[config.mk]
export PLATFORM = ihp-sg13g2
export DESIGN_NAME = game_controller
export DESIGN_NICKNAME = d
export VERILOG_FILES = /design/src/rtl/game_pkg.sv /design/src/rtl/lfsr16.sv /design/src/rtl/game_controller.sv
export SDC_FILE = /design/constraint.sdc
export NUM_CORES = 1
export LEC_CHECK = 0
export BUFFER_PORTS_ARGS = -buffer_cell sg13g2_buf_2
export CAP_MARGIN = 10
export CORE_UTILIZATION = 45
export CTS_BUF_LIST = sg13g2_buf_4
export CTS_CLUSTER_SIZE = 5
export DETAILED_ROUTE_END_ITERATION = 8
export MAX_ROUTING_LAYER = Metal4
export SYNTH_ARGS = -nofsm -noshare
export SYNTH_HDL_FRONTEND = slang
export SYNTH_SLANG_ARGS = --single-unit
[constraint.sdc]
create_clock -name clk -period 1.69 [get_ports clk]
set_clock_uncertainty 0.1 [all_clocks]
set_input_delay 0.0845 -clock clk [delete_from_list [all_inputs] [get_ports clk]]
set_output_delay 0.0845 -clock clk [all_outputs]
set_load 0.1 [all_outputs]
[src/rtl/game_pkg.sv]
// Shared types and constants for the round/lives game controller.
package game_pkg;

  typedef enum logic [2:0] {
    IDLE  = 3'd0,
    PLAY  = 3'd1,
    JUDGE = 3'd2,
    PAUSE = 3'd3,
    OVER  = 3'd4
  } state_t;

  localparam logic [15:0] LFSR_SEED = 16'hACE1;
  // x^16+x^14+x^13+x^11+1 expressed as a right-shift tap mask on bits 0,2,3,5
  localparam logic [15:0] LFSR_TAPS = 16'h002D;

  localparam logic [1:0] WIN_NONE = 2'b00;
  localparam logic [1:0] WIN_P1   = 2'b01;
  localparam logic [1:0] WIN_P2   = 2'b10;
  localparam logic [1:0] WIN_DRAW = 2'b11;

  function automatic int clog2_min1(input int n);
    return (n <= 1) ? 1 : $clog2(n);
  endfunction

  function automatic logic [1:0] final_winner(input logic [1:0] p1_lives,
                                              input logic [1:0] p2_lives);
    if (p1_lives != 2'd0 && p2_lives == 2'd0) return WIN_P1;
    if (p1_lives == 2'd0 && p2_lives != 2'd0) return WIN_P2;
    if (p1_lives == 2'd0 && p2_lives == 2'd0) return WIN_DRAW;
    return WIN_NONE;
  endfunction

endpackage

[src/rtl/lfsr16.sv]
// Free-running 16-bit Fibonacci LFSR; the seed is non-zero so it never locks up.
module lfsr16
  import game_pkg::*;
(
  input  logic        clk,
  input  logic        reset,
  output logic [15:0] q
);

  logic [15:0] r_q;
  logic        w_fb;

  assign w_fb = ^(r_q & LFSR_TAPS);

  // NOTE: state registers use non-blocking assignments so every flop samples pre-edge values.
  always_ff @(posedge clk or negedge reset) begin
    if (!reset) r_q <= LFSR_SEED;
    else        r_q <= {w_fb, r_q[15:1]};
  end

  assign q = r_q;

endmodule

[src/rtl/game_controller.sv]
// Round/lives state machine: draws doors, times rounds and pauses, judges positions,
// tracks lives and declares the winner.
module game_controller
  import game_pkg::*;
#(
  parameter int TICKS_PER_SEC = 25_000_000,
  parameter int ROUND_SECONDS = 10,
  parameter int PAUSE_SECONDS = 1,
  parameter int START_LIVES   = 3
)(
  input  logic       clk,
  input  logic       reset,
  input  logic       start,
  input  logic [1:0] p1_pos,
  input  logic [1:0] p2_pos,
  output logic [1:0] correct_door_1,
  output logic [1:0] correct_door_2,
  output logic [1:0] p1_lives,
  output logic [1:0] p2_lives,
  output logic [3:0] seconds,
  output logic       time_up,
  output logic       resume,
  output logic       game_over,
  output logic [1:0] winner
);

  localparam int TICK_W       = clog2_min1(TICKS_PER_SEC);
  localparam int PAUSE_CYCLES = PAUSE_SECONDS * TICKS_PER_SEC;
  localparam int PAUSE_W      = clog2_min1(PAUSE_CYCLES);

  localparam logic [TICK_W-1:0]  TICK_MAX   = TICK_W'(TICKS_PER_SEC - 1);
  localparam logic [PAUSE_W-1:0] PAUSE_MAX  = PAUSE_W'(PAUSE_CYCLES - 1);
  localparam logic [3:0]         LAST_SEC   = 4'(ROUND_SECONDS - 1);
  localparam logic [1:0]         LIVES_INIT = 2'(START_LIVES);

  state_t              r_state;
  logic [TICK_W-1:0]   r_tick;
  logic [PAUSE_W-1:0]  r_pause;
  logic [3:0]          r_seconds;
  logic [1:0]          r_door1;
  logic [1:0]          r_door2;
  logic [1:0]          r_p1_lives;
  logic [1:0]          r_p2_lives;
  logic                r_time_up;
  logic                r_resume;
  logic                r_game_over;
  logic [1:0]          r_winner;

  logic [15:0] w_lfsr;
  logic [11:0] w_lfsr_unused;
  logic [1:0]  w_p1_lives_next;
  logic [1:0]  w_p2_lives_next;
  logic        w_any_dead;

  lfsr16 u_lfsr (
    .clk   (clk),
    .reset (reset),
    .q     (w_lfsr)
  );

  assign w_lfsr_unused = {w_lfsr[15:10], w_lfsr[7:2]};

  // Lives only ever drop by one per round and stop at zero.
  assign w_p1_lives_next = (p1_pos != r_door1 && r_p1_lives != 2'd0) ? r_p1_lives - 2'd1 : r_p1_lives;
  assign w_p2_lives_next = (p2_pos != r_door2 && r_p2_lives != 2'd0) ? r_p2_lives - 2'd1 : r_p2_lives;
  assign w_any_dead      = (w_p1_lives_next == 2'd0) || (w_p2_lives_next == 2'd0);

  always_ff @(posedge clk or negedge reset) begin
    if (!reset) begin
      r_state     <= IDLE;
      r_tick      <= '0;
      r_pause     <= '0;
      r_seconds   <= 4'd0;
      r_door1     <= 2'd0;
      r_door2     <= 2'd0;
      r_p1_lives  <= LIVES_INIT;
      r_p2_lives  <= LIVES_INIT;
      r_time_up   <= 1'b0;
      r_resume    <= 1'b0;
      r_game_over <= 1'b0;
      r_winner    <= WIN_NONE;
    end else begin
      r_resume <= 1'b0;
      case (r_state)
        IDLE, OVER: begin
          if (start) begin
            r_state     <= PLAY;
            r_tick      <= '0;
            r_seconds   <= 4'd0;
            r_door1     <= w_lfsr[1:0];
            r_door2     <= w_lfsr[9:8];
            r_p1_lives  <= LIVES_INIT;
            r_p2_lives  <= LIVES_INIT;
            r_game_over <= 1'b0;
            r_winner    <= WIN_NONE;
          end
        end
        PLAY: begin
          if (r_tick == TICK_MAX) begin
            r_tick    <= '0;
            r_seconds <= r_seconds + 4'd1;
            if (r_seconds == LAST_SEC) begin
              r_state   <= JUDGE;
              r_time_up <= 1'b1;
            end
          end else begin
            r_tick <= r_tick + TICK_W'(1);
          end
        end
        JUDGE: begin
          r_p1_lives <= w_p1_lives_next;
          r_p2_lives <= w_p2_lives_next;
          r_pause    <= '0;
          if (w_any_dead) begin
            r_state     <= OVER;
            r_time_up   <= 1'b0;
            r_game_over <= 1'b1;
            r_winner    <= final_winner(w_p1_lives_next, w_p2_lives_next);
          end else begin
            r_state <= PAUSE;
          end
        end
        PAUSE: begin
          if (r_pause == PAUSE_MAX) begin
            r_state   <= PLAY;
            r_time_up <= 1'b0;
            r_seconds <= 4'd0;
            r_tick    <= '0;
            r_door1   <= w_lfsr[1:0];
            r_door2   <= w_lfsr[9:8];
            r_resume  <= 1'b1;
          end else begin
            r_pause <= r_pause + PAUSE_W'(1);
          end
        end
        default: r_state <= IDLE;
      endcase
    end
  end

  assign correct_door_1 = r_door1;
  assign correct_door_2 = r_door2;
  assign p1_lives       = r_p1_lives;
  assign p2_lives       = r_p2_lives;
  assign seconds        = r_seconds;
  assign time_up        = r_time_up;
  assign resume         = r_resume;
  assign game_over      = r_game_over;
  assign winner         = r_winner;

endmodule

==> metrics, run 1 <==
status=complete, but fails checks; failing checks=max-fanout violations; I/O Buffers=23; Max rail drop VDD=~4.4 mV; ANT nets after route=0; Final Routed Wirelength=about 13,000 microns; detailed placer's ending HPWL=between 9000 and 10,000 microns; DIE AREA=roughly 0.028 sq mm; CP Class=flop to flop; CTS Sinks=86; endpoints failing setup=0; Worst EP arrival=between 1.5 and 2 ns; vias in the first global route=around 3,600; worst-path fanout max=7; vias post-DR=approximately 3,500; Rows=34; later-pin clock latency in the skew report=between 0.2 and 0.3 ns; diode count=0; # H-tree levels=4; Core Region=0.01696 sq mm; area grow syn2layout=10.14%; Synth Instances=about 460; Req. time, crit path=roughly 1.8 ns; DRC viols=0; Iter 0 DRT Violations=approximately 220; Netlist cell types=35; mapped cell area=~0.0079 sq mm; most common cell after layout, fill and taps aside=dfrbpq_1; Register Area=between 0.004 and 0.005 sq mm; Min-Delay Path Class=input port to async pin; CTS tree=built; register area share after synthesis=between 50% and 60%; Placed Area=slightly above 0.008 sq mm; Synth Register Bits=86; clk root buf=buf_4; syn avg cell area=between 15 and 20 sq um; pwr/cell area=between 400 and 500 mW/mm^2; Fill cells=970; Place WS=roughly 0.024 ns; Slew headroom=89.43%; CTS buffer count=17; commonest cells after routing, fill and taps aside=dfrbpq_1 (84), buf_1 (52), o21ai_1 (50), nor2_1 (46), inv_1 (41); max-fanout violation count=1; Routed WL per cell=23.81 microns; largest net degree at the start of global routing=17; placer's final routability congestion estimate=approximately 0.57; clk buf depth=2; Initial DRT Pass Iterations=5; share of post-route cells with drive strength above 1=about 13%; nets=about 550; Max Slew Vio Count=0; drt via density=~6.2; Setup TNS Final=0 ns; Overflow after GRT=0; final std cell area, no fill=a little under 0.009 sq mm; Tapcells=0; GR Layer Usage Metal2=between 10% and 20%; RSZ-0062 raised after global routing=true; Metal4 GRT Util=less than 1%; Ys Warns=1; I/O pin cnt=24; reported max-cap violation count=0; final period utilization=about 96%; final hold vios=0; Tmin final=about 1.6 ns; height of the chip=between 150 and 200 microns; GRT busiest layer=Metal2; Worst Setup End Kind=flop; Initial Utilization=roughly 46%; Leak Pwr=about 0.56 uW; area of the multi-input gates=around 0.0032 sq mm; global-route wire length before repair=21,840 microns; Metal3 layer usage reported by global route=between 10% and 20%; Die Wd=around 170 microns; initial antenna violation count=0; Worst setup SP type=flop; Max Freq=between 0.6 and 0.7 GHz; setup ws final=0.07579 ns; Clock transition at path regs=0.05 ns; GRT Overall Usage=roughly 9%; Slew @ Worst Pin=between 0.2 and 0.3 ns; syn nets=roughly 470
## path summary, 6_finish.rpt
| check | startpoint | end | slack (ns) | cells after the start |
|---|---|---|---|---|
| min in group clk | p2_pos[1] | p2_lives[1]$_DFFE_PN1P_ | 0.07 | 5 |
| max reg2reg | r_pause[13]$_DFFE_PN0P_ | r_pause[3]$_DFFE_PN0P_ | 0.08 | 9 |
| min | reset | r_tick[22]$_DFFE_PN0P_ | 0.07 | 2 |
| min reg2reg | u_lfsr.q[4]$_DFF_PN0_ | u_lfsr.q[3]$_DFF_PN0_ | 0.10 | 0 |
| max | r_pause[13]$_DFFE_PN0P_ | r_pause[3]$_DFFE_PN0P_ | 0.08 | 9 |
| max in group asynchronous | reset | r_pause[10]$_DFFE_PN0P_ | 1.08 | 3 |
## per-layer routing
metal | share of wire [%] | up-vias | wire [microns]
Metal5 | 0 | - | 0
Metal4 | 3.0 | 0 | 392
Metal3 | 42 | 68 | 5498
Metal2 | 55 | 1566 | 7299
Metal1 | - | 1820 | -
## stage by stage
| step | util (%) | power, uW | instances | hold slack [ns] |
|---|---|---|---|---|
| 6_report | 51.11 | 3556 | 554 | 0.06550 |
| 3_5_place_dp | 48.78 | 2740 | 521 | 0.08542 |
| 4_1_cts | 50.74 | 3582 | 550 | 0.05334 |
| 3_3_place_gp | 48.78 | 2739 | 521 | 0.08723 |
| 5_1_grt | 51.11 | 3668 | 554 | 0.04987 |
| 2_1_floorplan | - | 2697 | 461 | 0.08151 |
## state kept, by name, summed over array words and instances (netlist names)
signal,count
correct_door_1,2
correct_door_2,2
game_over,1
p1_lives,2
p2_lives,2
r_pause,25
r_state,3
r_tick,25
resume,1
seconds,4
time_up,1
u_lfsr.q,16
winner,2
## critical path: stages (launching register included)
cell	delay, ns
dfrbpq_1	0.22
and3_2	0.17
nand4_1	0.18
buf_2	0.14
buf_1	0.07
or4_2	0.24
buf_2	0.13
nand4_1	0.07
xor2_1	0.12
nor2_1	0.05
## area by class of cell
class / count / area share, %
Clock buffer: 17 / 2.846
Clock inverter: 10 / 0.6277
Inverter: 31 / 1.946
Multi-Input combinational cell: 322 / 37.33
Sequential cell: 86 / 48.63
Timing Repair Buffer: 88 / 8.621
## synthesized netlist by cell type (all sizes together)
cell type / count / share of area (%)
dfrbpq: 86 / 54
o21ai: 50 / 5.8
nor2: 48 / 4.5
nand2: 38 / 3.5
inv: 31 / 2.1
nand3: 26 / 3.0
a21oi: 23 / 3.1
buf: 22 / 3.4
nand4: 16 / 2.2
xnor2: 16 / 3.0
xor2: 14 / 2.6
and2: 13 / 1.5
nor3: 12 / 1.4
or3: 11 / 1.8
a22oi: 8 / 1.1
and4: 8 / 1.5
nand2b: 7 / 0.81
nor2b: 7 / 0.85
nor4: 7 / 1.2
and3: 5 / 0.81
mux2: 5 / 1.2
or2: 4 / 0.46
a21o: 2 / 0.32
nand3b: 1 / 0.16
or4: 1 / 0.21
## timing repair
item,in CTS,in global routing
pin swaps,1,3
hold buffers,1,0
gates resized for setup,0,8
gates cloned,0,0
endpoints found under the hold margin,3,0
setup buffers,1,4
setup endpoints to repair,2,26
## cell families after synthesis
family,after synthesis,share of synthesized area (%)
buffers and inverters,53,5.578
XOR/XNOR,30,5.531
AO/OA/AOI/OAI,83,10.25
AND/OR/NAND/NOR,204,23.97
multiplexers,5,1.152
flip-flops,86,53.52
## power breakdown
group / internal [uW] / switching, uW
logic: 15.5 / 42.6
clock network: 385 / 463
registers: 2650 / 1.18
Power figures use the tool's default switching activity.
==> run 2: changes to the inputs <==
--- a/config.mk
+++ b/config.mk
@@ -5,12 +5,12 @@
 export SDC_FILE = /design/constraint.sdc
 export NUM_CORES = 1
 export LEC_CHECK = 0
-export BUFFER_PORTS_ARGS = -buffer_cell sg13g2_buf_2
 export CAP_MARGIN = 10
 export CORE_UTILIZATION = 45
 export CTS_BUF_LIST = sg13g2_buf_4
 export CTS_CLUSTER_SIZE = 5
 export DETAILED_ROUTE_END_ITERATION = 8
+export DONT_BUFFER_PORTS = 1
 export MAX_ROUTING_LAYER = Metal4
 export SYNTH_ARGS = -nofsm -noshare
 export SYNTH_HDL_FRONTEND = slang
==> constraint.sdc (replaced) <==
create_clock -name clk -period 1.9 [get_ports clk]
set_clock_uncertainty 0.1 [all_clocks]
set_input_delay 0.095 -clock clk [delete_from_list [all_inputs] [get_ports clk]]
set_output_delay 0.095 -clock clk [all_outputs]
set_load 0.1 [all_outputs]
==> run 2 against run 1 <==
Net effect:
- the flow still finishes with violations (max-fanout violations)
- via count decreased by 4.7%
- combinational power fell by 18%
- sequential power is 11% lower
- sequential share of layout area is 2.4 points higher
==> metrics, run 2 (synthesized netlist as in run 1, its figures left out) <==
status=complete, but fails checks; failing checks=max-fanout violations; DIE AREA=0.02798 sq mm (unchanged); Switching Share=14.49% (+0.23 points); worst hold path cell count=3; Clock transition at path regs=0.05 ns (about the same); Worst Setup End Kind=flop; Seq pwr share=74.3% (-0.2 points); Final Routed Wirelength=12,260 microns (-7.0%); Worst Hold End=p2_lives[0]$_DFFE_PN1P_; Tmin final=1.740 ns (+0.1258 ns); vias in the first global route=3,369 (-6.4%); Slew @ Worst Pin=0.4681 ns (+0.2032 ns); initial antenna violation count=0 (unchanged); I/O pin cnt=24 (unchanged); Fill cells=984 (+1.4%); # H-tree levels=4 (unchanged); area grow syn2layout=4.863%; CTS buffer count=17 (unchanged); CTS Sinks=86 (unchanged); GRT Overall Usage=8.727% (-0.45 points); clock share of power=24.2% (+0.3 points); GR Layer Usage Metal2=16.42% (-0.37 points); Max Freq=0.5747 GHz (-7.2%); ANT nets after route=0 (unchanged); Die Wd=167.3 microns (unchanged); pwr/cell area=383.7 mW/mm^2 (-6.4%); drt via density=6.541 (+4.9%); RSZ-0062 raised after global routing=false; clk root buf=buf_4; Critical R2R Launch=r_pause[2]$_DFFE_PN0P_; Worst setup SP type=flop; Metal4 GRT Util=0.1625% (-0.016 points); I/O Buffers=0 (-100%); min-delay src=start; worst-path fanout max=7 (unchanged); Setup TNS Final=0 ns (unchanged); CP cell instances=and4_2 > nand4_1 > nor4_1 > nand2b_1 > buf_1 > nor2_1; Initial Utilization=46.41% (unchanged); Core Region=0.01696 sq mm (unchanged); most common cell after layout, fill and taps aside=dfrbpq_1; Worst R2R Setup Slack=0.16 ns (+0.08 ns); fin util=48.66% (-2.4 points); max-fanout violation count=2 (+1); CTS tree=built; vias post-DR=3,290 (-4.7%); GRT busiest layer=Metal2; DRC viols=0 (unchanged); final hold vios=0 (unchanged); R2R depth=6 (-3); Req. time, crit path=1.97 ns (+0.21 ns); nets=502 (-9.2%); detailed placer's ending HPWL=8580 microns (-14%); Rows=34 (unchanged); share of post-route cells with drive strength above 1=6.958% (-5.9 points); height of the chip=167.3 microns (unchanged); Max rail drop VDD=4.031 mV (-7.9%); Net Sw Power=459.1 uW (-9.5%); largest net degree at the start of global routing=87 (+70); diode count=0 (unchanged); later-pin clock latency in the skew report=0.29 ns (about the same); Tapcells=0 (unchanged); internal power=2708 uW (-11%); Routed WL per cell=24.38 microns (+2.4%); Leak Pwr=0.5782 uW (+4.0%); reported max-cap violation count=0 (unchanged); endpoints failing setup=0 (unchanged); commonest cells after routing, fill and taps aside=dfrbpq_1 (86), o21ai_1 (50), nor2_1 (46), inv_1 (41), nand2_1 (37); Min-Delay Path Class=input port to flop; CP Class=flop to flop; Iter 0 DRT Violations=172 (-21%); final period utilization=91.58% (-3.9 points); CP max stage cell=nor4_1; Resized cells post-CTS=0 (unchanged); Overflow after GRT=0 (unchanged); Initial DRT Pass Iterations=4 (-1); Metal3 layer usage reported by global route=9.389% (-0.83 points); Worst EP arrival=1.81 ns (+0.13 ns); combinational share of power=1.5% (about the same); Critical Path Max Stage Delay=0.35 ns (+0.11 ns); placer's final routability congestion estimate=0.5723 (-0.26%); Crit Reg-Reg Endpoint=r_tick[7]$_DFFE_PN0P_; Slew headroom=81.33% (-8.1 points); global-route wire length before repair=20,560 microns (-5.9%); clk buf depth=2 (unchanged); Max Slew Vio Count=0 (unchanged); worst hold margin=0.04943 ns (-0.01606 ns)
-- run 2: through the flow --
step                      power, uW  cells  worst slack, ns  cell area [sq um]
after floorplan                2399    461           0.4185               7873
after global routing           3259    503         0.006426               8256
final                          3168    503           0.1600               8256
after global placement         2400    470           0.1450               7829
after detailed placement       2400    470           0.1530               7829
after CTS                      3159    500           0.1433               8179
-- run 2: metal layers --
layer,share of wire [%],up-vias,wire [microns]
Metal3,42,64,5148
Metal1,-,1720,-
Metal2,55,1506,6798
Metal4,2.6,0,316
Metal5,0,-,0
-- run 2: worst max path at each step --
| stage | endpoint | cells after the start | from |
|---|---|---|---|
| after detailed placement | r_tick[7]$_DFFE_PN0P_ | 6 | r_pause[2]$_DFFE_PN0P_ |
| final | r_tick[7]$_DFFE_PN0P_ | 6 | r_pause[2]$_DFFE_PN0P_ |
| after global placement | r_tick[7]$_DFFE_PN0P_ | 6 | r_pause[0]$_DFFE_PN0P_ |
| after global routing | r_tick[22]$_DFFE_PN0P_ | 7 | r_pause[3]$_DFFE_PN0P_ |
| after floorplan | r_tick[10]$_DFFE_PN0P_ | 8 | r_pause[2]$_DFFE_PN0P_ |
| after CTS | r_tick[7]$_DFFE_PN0P_ | 6 | r_pause[2]$_DFFE_PN0P_ |
-- run 2: timing repair --
item | 4_1_cts | 5_1_grt
setup endpoints to repair | 0 | 1
setup buffers | 0 | 1
hold buffers | 3 | 2
endpoints found under the hold margin | 91 | 86
-- run 2: cell type report --
cell class / instances / area (sq um) / area share (%)
repair buffers: 37 / 352.0 / 4.264
inverters: 31 / 168.7 / 2.044
multi-input cells: 322 / 3221 / 39.01
clock inverters: 10 / 54.43 / 0.6593
clock buffers: 17 / 246.8 / 2.989
flip-flops and latches: 86 / 4213 / 51.03
-- run 2: power by group through the flow --
stage          clock [uW]  combinational (uW)  sequential [uW]
2_1_floorplan           0                12.6             2390
3_3_place_gp            0                14.6             2390
4_1_cts               786                19.3             2350
5_1_grt               857                51.6             2350
6_report              766                47.6             2350
3_5_place_dp            0                15.0             2390
-- run 2: worst max-delay path: cells and delay by family (launching register included) --
kind | cells | cell delay (ns)
simple gates | 5 | 1.10
flops | 1 | 0.22
buf+inv | 1 | 0.19
==> run 3: changes to the inputs <==
--- a/config.mk
+++ b/config.mk
@@ -5,13 +5,16 @@
 export SDC_FILE = /design/constraint.sdc
 export NUM_CORES = 1
 export LEC_CHECK = 0
+export BUFFER_PORTS_ARGS = -buffer_cell sg13g2_buf_2
 export CAP_MARGIN = 10
+export CELL_PAD_IN_SITES_DETAIL_PLACEMENT = 1
+export CELL_PAD_IN_SITES_GLOBAL_PLACEMENT = 1
 export CORE_UTILIZATION = 45
 export CTS_BUF_LIST = sg13g2_buf_4
 export CTS_CLUSTER_SIZE = 5
 export DETAILED_ROUTE_END_ITERATION = 8
-export DONT_BUFFER_PORTS = 1
 export MAX_ROUTING_LAYER = Metal4
+export PLACE_DENSITY_LB_ADDON = 0.1
 export SYNTH_ARGS = -nofsm -noshare
 export SYNTH_HDL_FRONTEND = slang
 export SYNTH_SLANG_ARGS = --single-unit
==> run 3 against run 2 <==
Net effect:
- the run still ends with max-fanout violations unresolved
- highest routed layer unchanged
- sequential power is essentially flat
- sequential cell count did not move
- critical path depth up 1
- critical path type unchanged
- count of clock-buffer cells in the layout is the same
==> metrics, run 3 (synthesized netlist as in run 1, its figures left out) <==
height of the chip=167.3 microns (unchanged); Metal3 wire length=5293 microns (+2.8%); worst hold margin=0.08082 ns (+0.03139 ns); clk buf depth=2 (unchanged); later-pin clock latency in the skew report=0.29 ns (about the same); Leak Pwr=0.5213 uW (-9.8%); WL Metal2=8383 microns (+23%); failing checks=max-fanout violations; placer's final routability congestion estimate=0.5422 (-5.3%); vias in the first global route=3,627 (+7.7%); Final Routed Wirelength=13,900 microns (+13%); RSZ-0062 raised after global routing=false; DR top layer=Metal4; vias post-DR=3,324 (+1.0%); clk root buf=buf_4; Worst setup SP type=flop; detailed placer's ending HPWL=10,360 microns (+21%); Worst EP arrival=1.81 ns (about the same); area grow syn2layout=7.421%; pwr/cell area=375.2 mW/mm^2 (-2.2%); # H-tree levels=4 (unchanged); Max Slew Vio Count=0 (unchanged); DRC viols=0 (unchanged); Min-Delay Path Class=input port to flop; Iter 0 DRT Violations=193 (+12%); endpoints failing setup=0 (unchanged); Die Wd=167.3 microns (unchanged); Max Freq=0.5738 GHz (-0.16%); Core Region=0.01696 sq mm (unchanged); Seq pwr share=74.2% (about the same); reported max-cap violation count=0 (unchanged); min-delay src=p2_pos[1]; drt via density=6.236 (-4.7%); GRT Overall Usage=9.849% (+1.1 points); Initial DRT Pass Iterations=4 (unchanged); Rows=34 (unchanged); Metal4 WL=220 microns (-30%); final period utilization=91.73% (+0.14 points); Slew headroom=83.15% (+1.8 points); Inst Count DP=501 (+6.6%); CTS tree=built; Tapcells=0 (unchanged); I/O pin cnt=24 (unchanged); DIE AREA=0.02798 sq mm (unchanged); I/O Buffers=23 (+23); CTS buffer count=17 (unchanged); initial antenna violation count=0 (unchanged); Critical R2R Launch=r_pause[11]$_DFFE_PN0P_; Req. time, crit path=1.96 ns (about the same); nets=532 (+6.0%); Tmin final=1.743 ns (+0.002747 ns); Worst Setup End Kind=flop; ANT nets after route=0 (unchanged); Net Sw Power=463.1 uW (+0.86%); Routed WL per cell=26.07 microns (+6.9%); Critical path origin=r_pause[11]$_DFFE_PN0P_; Slew @ Worst Pin=0.4226 ns (-0.04556 ns); final hold vios=0 (unchanged); most common cell after layout, fill and taps aside=dfrbpq_1; Setup TNS Final=0 ns (unchanged); Max rail drop VDD=4.985 mV (+24%); worst-path fanout max=7 (unchanged); Switching Share=14.59% (+0.10 points); largest net degree at the start of global routing=17 (-80%); CTS Sinks=86 (unchanged); commonest cells after routing, fill and taps aside=dfrbpq_1 (86), o21ai_1 (50), nor2_1 (46), inv_1 (41), buf_1 (38); clock share of power=24.2% (about the same); Layout Cells excl Fill=533 (+6.0%); internal power=2710 uW (about the same); Overflow after GRT=0 (unchanged); Clock transition at path regs=0.05 ns (about the same); Initial Utilization=46.41% (unchanged); global-route wire length before repair=23,280 microns (+13%); CP Class=flop to flop; diode count=0 (unchanged); share of post-route cells with drive strength above 1=11.07% (+4.1 points); max-fanout violation count=1 (-1); status=complete, but fails checks; combinational share of power=1.6% (about the same)
run 3: cell types whose count changed in the layout (fill, tap and decap cells not counted):
| cell | before | now |
|---|---|---|
| dlygate4sd3_1 | 4 | 2 |
| buf_2 | 1 | 27 |
| buf_16 | 1 | 0 |
| buf_4 | 18 | 17 |
| buf_1 | 30 | 38 |
run 3: layout make-up:
cell class | count | area (sq um)
fill | 1142 | 8508
sequential | 86 | 4213
multi-input combinational | 322 | 3221
timing repair buffer | 67 | 553.4
clock buffer | 17 | 246.8
inverter | 31 | 168.7
clock inverter | 10 | 54.43
run 3: path summary, 6_finish.rpt:
kind                                           end  slack, ns  depth (start not counted)
hold / removal             p2_lives[1]$_DFFE_PN1P_       0.08                          5
setup / recovery             r_tick[8]$_DFFE_PN0P_       0.16                          7
hold reg to reg              u_lfsr.q[6]$_DFF_PN1_       0.10                          0
max in group asynchronous    r_tick[7]$_DFFE_PN0P_       0.87                          4
min in group asynchronous   r_tick[11]$_DFFE_PN0P_       0.27                          2
setup reg to reg             r_tick[8]$_DFFE_PN0P_       0.16                          7
run 3: what timing repair did:
action	4_1_cts	5_1_grt
endpoints found under the setup margin	0	10
setup buffers	0	3
endpoints found under the hold margin	4	0
hold buffers	2	0
gates resized for setup	0	0
run 3: stage by stage:
stage / worst slack (ns) / cell area, sq um / total power (uW) / util [%]
after floorplan: 0.4185 / 7873 / 2399 / -
after global placement: 0.1865 / 8098 / 2435 / 47.73
after detailed placement: 0.1396 / 8098 / 2436 / 47.73
after CTS: 0.08418 / 8432 / 3197 / 49.70
after global routing: 0.01027 / 8457 / 3275 / 49.85
final: 0.1572 / 8457 / 3173 / 49.85
run 3: power groups by stage:
stage | sequential [uW] | combinational (uW) | clock (uW)
2_1_floorplan | 2390 | 12.6 | 0
3_3_place_gp | 2390 | 49.6 | 0
3_5_place_dp | 2390 | 50.4 | 0
4_1_cts | 2350 | 53.0 | 791
5_1_grt | 2350 | 57.2 | 868
6_report | 2350 | 51.7 | 767
run 3: critical path, cell delays in order (launching register included):
cell	delay (ns)
dfrbpq_1	0.26
and3_2	0.19
nand4_1	0.24
nor4_2	0.18
buf_2	0.14
o21ai_1	0.22
or3_1	0.22
a21oi_2	0.08
run 3: routing by layer:
layer	GRT usage, %	vias up
Metal1	-	1777
Metal2	19.96	1506
Metal3	9.648	41
Metal4	0	0
Metal5	-	-
